`src/rtl/echo_pkg.sv`:
```
// echo_pkg: types and constants shared by the echo-path blocks (serializer state, default
// message/beat widths, beat-count helper).
package echo_pkg;

    typedef enum logic {
        IDLE = 1'b0,
        SEND = 1'b1
    } ser_state_e;

    localparam int ECHO_MSG_WIDTH  = 704;
    localparam int ECHO_BEAT_WIDTH = 32;

    // Returns 0 when in_w is not a positive whole multiple of out_w, so callers can refuse it.
    function automatic int serializer_beats(input int in_w, input int out_w);
        if (out_w <= 0 || in_w < out_w || (in_w % out_w) != 0) begin
            return 0;
        end
        return in_w / out_w;
    endfunction

endpackage

```
`src/rtl/pipe_serializer_if.sv`:
```
// pipe_serializer_if: wide-word dequeue side and narrow-beat enqueue side of pipe_serializer.
// out_last and words_sent exist only when SERIALIZER_LAST_EN is defined.
interface pipe_serializer_if #(
    parameter int IN_WIDTH  = echo_pkg::ECHO_MSG_WIDTH,
    parameter int OUT_WIDTH = echo_pkg::ECHO_BEAT_WIDTH
);
    // Handshake: a dequeue happens on every cycle with in_deq_ena=1, which is only raised while
    // in_first_rdy & in_deq_rdy are both high; a beat transfers on every cycle with
    // out_enq_ena=1, which is only raised while out_enq_rdy=1. There is no separate valid/accept
    // pairing beyond these strobes.
    logic [IN_WIDTH-1:0]  in_first;
    logic                 in_first_rdy;
    logic                 in_deq_rdy;
    logic                 in_deq_ena;
    logic [OUT_WIDTH-1:0] out_enq_v;
    logic                 out_enq_rdy;
    logic                 out_enq_ena;
    logic                 busy;
    echo_pkg::ser_state_e dbg_state;
`ifdef SERIALIZER_LAST_EN
    logic                 out_last;
    logic [15:0]          words_sent;

    modport master (
        input  in_first, in_first_rdy, in_deq_rdy, out_enq_rdy,
        output in_deq_ena, out_enq_v, out_enq_ena, busy, dbg_state, out_last, words_sent
    );
    modport slave (
        output in_first, in_first_rdy, in_deq_rdy, out_enq_rdy,
        input  in_deq_ena, out_enq_v, out_enq_ena, busy, dbg_state, out_last, words_sent
    );
`else
    modport master (
        input  in_first, in_first_rdy, in_deq_rdy, out_enq_rdy,
        output in_deq_ena, out_enq_v, out_enq_ena, busy, dbg_state
    );
    modport slave (
        output in_first, in_first_rdy, in_deq_rdy, out_enq_rdy,
        input  in_deq_ena, out_enq_v, out_enq_ena, busy, dbg_state
    );
`endif
endinterface

```
`src/rtl/pipe_serializer.sv`:
```
// pipe_serializer: dequeues one IN_WIDTH word and emits it as OUT_WIDTH beats, LS beat first,
// with zero-bubble reload on the last beat. Define SERIALIZER_LAST_EN for out_last/words_sent.
module pipe_serializer
    import echo_pkg::*;
#(
    parameter int IN_WIDTH  = ECHO_MSG_WIDTH,
    parameter int OUT_WIDTH = ECHO_BEAT_WIDTH
) (
    input  logic               CLK,
    input  logic               RST,
    pipe_serializer_if.master  bus
);

    localparam int BEATS = serializer_beats(IN_WIDTH, OUT_WIDTH);
    localparam int CW    = (BEATS < 1) ? 1 : $clog2(BEATS + 1);

    if (BEATS == 0) begin : g_width_check
        $error("pipe_serializer: IN_WIDTH must be a positive multiple of OUT_WIDTH");
    end

    ser_state_e          state, state_nx;
    logic [IN_WIDTH-1:0] sh, sh_nx;
    logic [CW-1:0]       cnt, cnt_nx;
    logic                load_ok;
    logic                deq;
    logic                xfer;

    always_ff @(posedge CLK or posedge RST) begin
        if (RST) begin
            state <= IDLE;
            sh    <= '0;
            cnt   <= '0;
        end else begin
            state <= state_nx;
            sh    <= sh_nx;
            cnt   <= cnt_nx;
        end
    end

    always_comb begin
        state_nx = state;
        sh_nx    = sh;
        cnt_nx   = cnt;
        deq      = 1'b0;
        xfer     = 1'b0;
        // Gated by RST so no dequeue strobe leaks out while the block is held in reset.
        load_ok  = bus.in_first_rdy & bus.in_deq_rdy & ~RST;
        case (state)
            IDLE: begin
                if (load_ok) begin
                    deq      = 1'b1;
                    sh_nx    = bus.in_first;
                    cnt_nx   = CW'(BEATS);
                    state_nx = SEND;
                end
            end
            SEND: begin
                if (bus.out_enq_rdy) begin
                    xfer = 1'b1;
                    if (cnt == CW'(1)) begin
                        if (load_ok) begin
                            deq    = 1'b1;
                            sh_nx  = bus.in_first;
                            cnt_nx = CW'(BEATS);
                        end else begin
                            sh_nx    = sh >> OUT_WIDTH;
                            cnt_nx   = '0;
                            state_nx = IDLE;
                        end
                    end else begin
                        sh_nx  = sh >> OUT_WIDTH;
                        cnt_nx = cnt - CW'(1);
                    end
                end
            end
            default: state_nx = IDLE;
        endcase
    end

    assign bus.in_deq_ena  = deq;
    assign bus.out_enq_ena = xfer;
    assign bus.out_enq_v   = sh[OUT_WIDTH-1:0];
    assign bus.busy        = (state == SEND);
    assign bus.dbg_state   = state;

`ifdef SERIALIZER_LAST_EN
    logic        last_xfer;
    logic [15:0] words_sent_q;

    assign last_xfer = xfer && (cnt == CW'(1));

    always_ff @(posedge CLK or posedge RST) begin
        if (RST) begin
            words_sent_q <= '0;
        end else if (last_xfer) begin
            words_sent_q <= words_sent_q + 16'd1;
        end
    end

    assign bus.out_last   = (state == SEND) && (cnt == CW'(1));
    assign bus.words_sent = words_sent_q;
`endif

endmodule

```
`src/flat_wrapper.sv`:
```
// flat-port wrapper written by rule: the top's interface ports become plain ports
module pipe_serializer_flat import echo_pkg::*;
#(
    parameter int IN_WIDTH  = ECHO_MSG_WIDTH,
    parameter int OUT_WIDTH = ECHO_BEAT_WIDTH
)
  (CLK, RST, bus_in_first, bus_in_first_rdy, bus_in_deq_rdy, bus_out_enq_rdy, bus_in_deq_ena, bus_out_enq_v, bus_out_enq_ena, bus_busy, bus_dbg_state);
  pipe_serializer_if #(.IN_WIDTH(IN_WIDTH), .OUT_WIDTH(OUT_WIDTH)) bus_i ();
  input  logic CLK;
  input  logic RST;
  input wire logic [$bits(bus_i.in_first)-1:0] bus_in_first;
  input wire logic [$bits(bus_i.in_first_rdy)-1:0] bus_in_first_rdy;
  input wire logic [$bits(bus_i.in_deq_rdy)-1:0] bus_in_deq_rdy;
  input wire logic [$bits(bus_i.out_enq_rdy)-1:0] bus_out_enq_rdy;
  output wire logic [$bits(bus_i.in_deq_ena)-1:0] bus_in_deq_ena;
  output wire logic [$bits(bus_i.out_enq_v)-1:0] bus_out_enq_v;
  output wire logic [$bits(bus_i.out_enq_ena)-1:0] bus_out_enq_ena;
  output wire logic [$bits(bus_i.busy)-1:0] bus_busy;
  output wire logic [$bits(bus_i.dbg_state)-1:0] bus_dbg_state;
  assign bus_i.in_first = bus_in_first;
  assign bus_i.in_first_rdy = bus_in_first_rdy;
  assign bus_i.in_deq_rdy = bus_in_deq_rdy;
  assign bus_i.out_enq_rdy = bus_out_enq_rdy;
  assign bus_in_deq_ena = bus_i.in_deq_ena;
  assign bus_out_enq_v = bus_i.out_enq_v;
  assign bus_out_enq_ena = bus_i.out_enq_ena;
  assign bus_busy = bus_i.busy;
  assign bus_dbg_state = bus_i.dbg_state;
  pipe_serializer #(.IN_WIDTH(IN_WIDTH), .OUT_WIDTH(OUT_WIDTH)) u_core (.CLK(CLK), .RST(RST), .bus(bus_i));
endmodule
```
`config.mk`:
```
export PLATFORM = asap7
export DESIGN_NAME = pipe_serializer_flat
export DESIGN_NICKNAME = d
export VERILOG_FILES = /design/src/rtl/echo_pkg.sv /design/src/rtl/pipe_serializer_if.sv /design/src/rtl/pipe_serializer.sv /design/src/flat_wrapper.sv
export SDC_FILE = /design/constraint.sdc
export NUM_CORES = 2
export LEC_CHECK = 0
export BUFFER_PORTS_ARGS = -buffer_cell BUFx2_ASAP7_75t_R
export CORE_MARGIN = 1
export CORE_UTILIZATION = 40
export CORNER = BC
export CTS_BUF_LIST = BUFx4_ASAP7_75t_R
export DETAILED_ROUTE_END_ITERATION = 10
export GPL_TIMING_DRIVEN = 0
export MAX_ROUTING_LAYER = M5
export SLEW_MARGIN = 40
export SYNTH_ARGS = -nofsm -noshare
export SYNTH_HDL_FRONTEND = slang
export SYNTH_SLANG_ARGS = --single-unit
```
`constraint.sdc`:
```
# times in ps, capacitances in fF
create_clock -name CLK -period 6170 [get_ports CLK]
set_clock_uncertainty 15 [all_clocks]
set_input_delay 1234 -clock CLK [delete_from_list [all_inputs] [get_ports CLK]]
set_output_delay 1234 -clock CLK [all_outputs]
set_load 3 [all_outputs]
```
==> impl_metrics.env <==
export IMPL_ys_seq_area_frac=0.453
export IMPL_grt_pass1_wl_mm=27.5
export IMPL_drt_pass1_iter_count=5
export IMPL_num_io_pins=745
export IMPL_critPathBufInv=6
export IMPL_clock_sinks=710
export IMPL_synth_top_area_cell="DFFASRHQNx1"
export IMPL_postCtsSetupRepairBufs=0
export IMPL_ir_drop_v=0.000279
export IMPL_drive_above_1_share=0.504
export IMPL_tns_ps=0
export IMPL_rows=142
export IMPL_finish_net_count=6388
export IMPL_crit_path_start="RST"
export IMPL_hold_start="u_core.sh[636]$_DFFE_PP0P_"
export IMPL_hold_path_class="register to register"
export IMPL_rrSetupSlack_ps=5884
export IMPL_post_route_period_util=0.437
export IMPL_synth_area_per_cell_um2=0.146
export IMPL_area_growth_pct=21.0
export IMPL_pwr_share_seq=0.394
export IMPL_path_delay_family="buffers and inverters"
export IMPL_drc=0
export IMPL_slowest_delay_ps=46
export IMPL_critPathCaptureType="output port"
export IMPL_rr_startpoint="u_core.bus.busy$_DFF_PP0_"
export IMPL_wl_per_cell_um=3.16
export IMPL_h_tree_depth=4
export IMPL_ant_nets=0
export IMPL_insertion_delay_ps=92
export IMPL_ys_ff_latch=710
export IMPL_hold_violations=0
export IMPL_worstPathRequired_ps=4921
export IMPL_drt_iter0_drc=1593
export IMPL_synth_cell_type_count=26
export IMPL_grt_overflow_total=0
export IMPL_crit_arrival_ps=1449
export IMPL_maxSlewViolCount=0
export IMPL_finalCriticalPeriod_ps=2698
export IMPL_start_kind="input pin"
export IMPL_die_x_um=40.6
export IMPL_cpMaxStageDelayCell="AND5x2"
export IMPL_dieArea_mm2=0.00164
export IMPL_hpwlAfterDp_mm=15.4
export IMPL_yosys_warnings=1
export IMPL_hold_depth=1
export IMPL_total_power_mw=0.827
export IMPL_slew_headroom=0.791
export IMPL_vias=50400
export IMPL_port_buffers=744
export IMPL_p_int_mw=0.566
export IMPL_clockRootBuffer="BUFx4"
export IMPL_p_per_area_mw_per_mm2=1150
export IMPL_swShare=0.316
export IMPL_cp_depth=8
export IMPL_fp_dieH_um=40.6
export IMPL_cpMostUsedCell="BUFx2"
export IMPL_pre_cts_ws_ps=3473
export IMPL_initial_core_util=0.403
export IMPL_worst_pin_slew_ps=66.8
export IMPL_synth_area_um2=594
export IMPL_crit_fanout=17
export IMPL_totalWireLength_mm=19.3
export IMPL_diodes=0
export IMPL_path_clk_slew_ps=13
export IMPL_hold_buffers=0
export IMPL_first_global_vias=43800
export IMPL_cts_resized=0
export IMPL_path_cells="BUFx2 > INVx3 > BUFx16f > AND5x2 > BUFx6f > OA21x2 > BUFx4f > BUFx2"
export IMPL_synth_area_leaders="DFFASRHQNx1, OA22x2, AO32x1"
export IMPL_reg2reg_depth=9
export IMPL_power_frac_comb=0.436
export IMPL_status="finished clean"
export IMPL_core_area_mm2=0.00148
export IMPL_power_switching_mw=0.261
export IMPL_rsz0062_at_grt="false"
export IMPL_crit_type="input pin to output port"
export IMPL_place_gp_congestion=0.683
export IMPL_setup_ws_ps=3472
export IMPL_avgViaCountPerCell=8.25
export IMPL_fmax_ghz=0.371
export IMPL_leakagePower_nw=371
export IMPL_grt_total_usage=0.177
export IMPL_synthCells=4067
export IMPL_grt_max_degree=38
export IMPL_clockBufferDepth=3
export IMPL_cts_buffers=131
export IMPL_setup_viol=0
export IMPL_cap_viol_max_count=0
export IMPL_cts_tree="built"
export IMPL_synth_top_area_frac=0.453
export IMPL_power_frac_clock=0.170
synth_stat cells:
cell / number
AND3x1: 1
TIEHIx1: 1
BUFx4f: 2
BUFx2: 526
XNOR2x2: 1
INVx2: 1
OAI22x1: 2
OR5x1: 1
NOR2x1: 2
AND2x2: 5
OA21x2: 671
AOI21x1: 1
AO32x1: 704
DFFASRHQNx1: 710
AO21x1: 7
BUFx3: 38
OA211x2: 1
AND5x2: 1
AND4x1: 2
NAND2x1: 2
OR3x1: 2
INVx1: 709
NAND3x1: 4
OA22x2: 670
BUFx6f: 2
AND5x1: 1
flip-flops by register name, indices dropped and copies added (netlist names):
signal,count
u_core.cnt,5
u_core.bus.busy,1
u_core.sh,704
area by class of cell:
type                            instances  area, µm²
Tap cell                              356       10.4
Clock buffer                          193       19.7
Inverter                              710       31.1
Timing Repair Buffer                  770       62.6
Clock inverter                         18       1.06
Tie cell                              710       31.1
Buffer                                568       42.2
Fill cell                            7871        757
Multi-Input combinational cell       2078        252
Sequential cell                       710        269
worst register-to-register path, delay by kind of cell (launching register included):
| family | cells | stage delay [ps] |
|---|---|---|
| simple gates | 1 | 19 |
| buf+inv | 6 | 148 |
| flops | 1 | 43 |
| compound gates | 2 | 46 |
routing by layer:
metal  track usage  wire length, µm  up-vias
M3           0.266             8990     4060
M6               -                0        0
M2           0.312             6780    28100
M1               -                -    17700
M4          0.0587             2820      622
M7               -                0        -
M5          0.0344              716        0
per-stage QoR:
step / util / instance area (µm²) / std cells / hold WS, ps
after floorplan: - / 625 / 4776 / 22.3
after global placement: 0.467 / 690 / 5876 / 26.2
after detailed placement: 0.473 / 698 / 5902 / 26.6
after CTS: 0.487 / 719 / 6113 / 26.8
after global routing: 0.487 / 719 / 6113 / 28.1
final: 0.487 / 719 / 6113 / 26.8
worst paths after layout:
| path | endpoint |
|---|---|
| max | bus_in_deq_ena |
| min | u_core.sh[636]$_DFFE_PP0P_ |
| max reg2reg | u_core.sh[335]$_DFFE_PP0P_ |
| min reg2reg | u_core.sh[636]$_DFFE_PP0P_ |
| max in group asynchronous | u_core.sh[358]$_DFFE_PP0P_ |
| min in group asynchronous | u_core.sh[668]$_DFFE_PP0P_ |
layout by cell type (no fill, tap or decap):
master,Yosys,layout
BUFx6f,2,2
BUFx3,38,38
NAND3x1,4,4
OA211x2,1,1
AO32x1,704,704
BUFx2,526,1270
AND2x2,5,5
INVx2,1,18
XNOR2x2,1,1
BUFx4,0,193
INVx3,0,2
AND5x1,1,1
AO21x1,7,7
AND3x1,1,1
OR5x1,1,1
OA21x2,671,671
BUFx4f,2,2
DFFASRHQNx1,710,710
OA22x2,670,670
AOI21x1,1,1
AND5x2,1,1
AND4x1,2,2
BUFx16f,0,26
TIEHIx1,1,710
NAND2x1,2,2
OR3x1,2,2
OAI22x1,2,2
NOR2x1,2,2
INVx1,709,708
power groups by stage:
stage | registers, mW | clock network, mW | logic [mW]
2_1_floorplan | 0.346 | 0 | 0.295
6_report | 0.326 | 0.140 | 0.361
3_5_place_dp | 0.331 | 0 | 0.357
5_1_grt | 0.329 | 0.148 | 0.375
3_3_place_gp | 0.354 | 0 | 0.352
4_1_cts | 0.326 | 0.141 | 0.358
cells by family (layout without fill, tap and decap cells):
kind of cell	count (synthesis)	in the layout	synth area share
flip-flops	710	710	0.453
AND/OR/NAND/NOR	21	21	0.00407
buffers and inverters	1278	2259	0.123
other	1	710	0.0000736
XOR/XNOR	1	1	0.000270
AO/OA/AOI/OAI	2056	2056	0.420
Note: power is estimated with default switching activity, not from simulation.
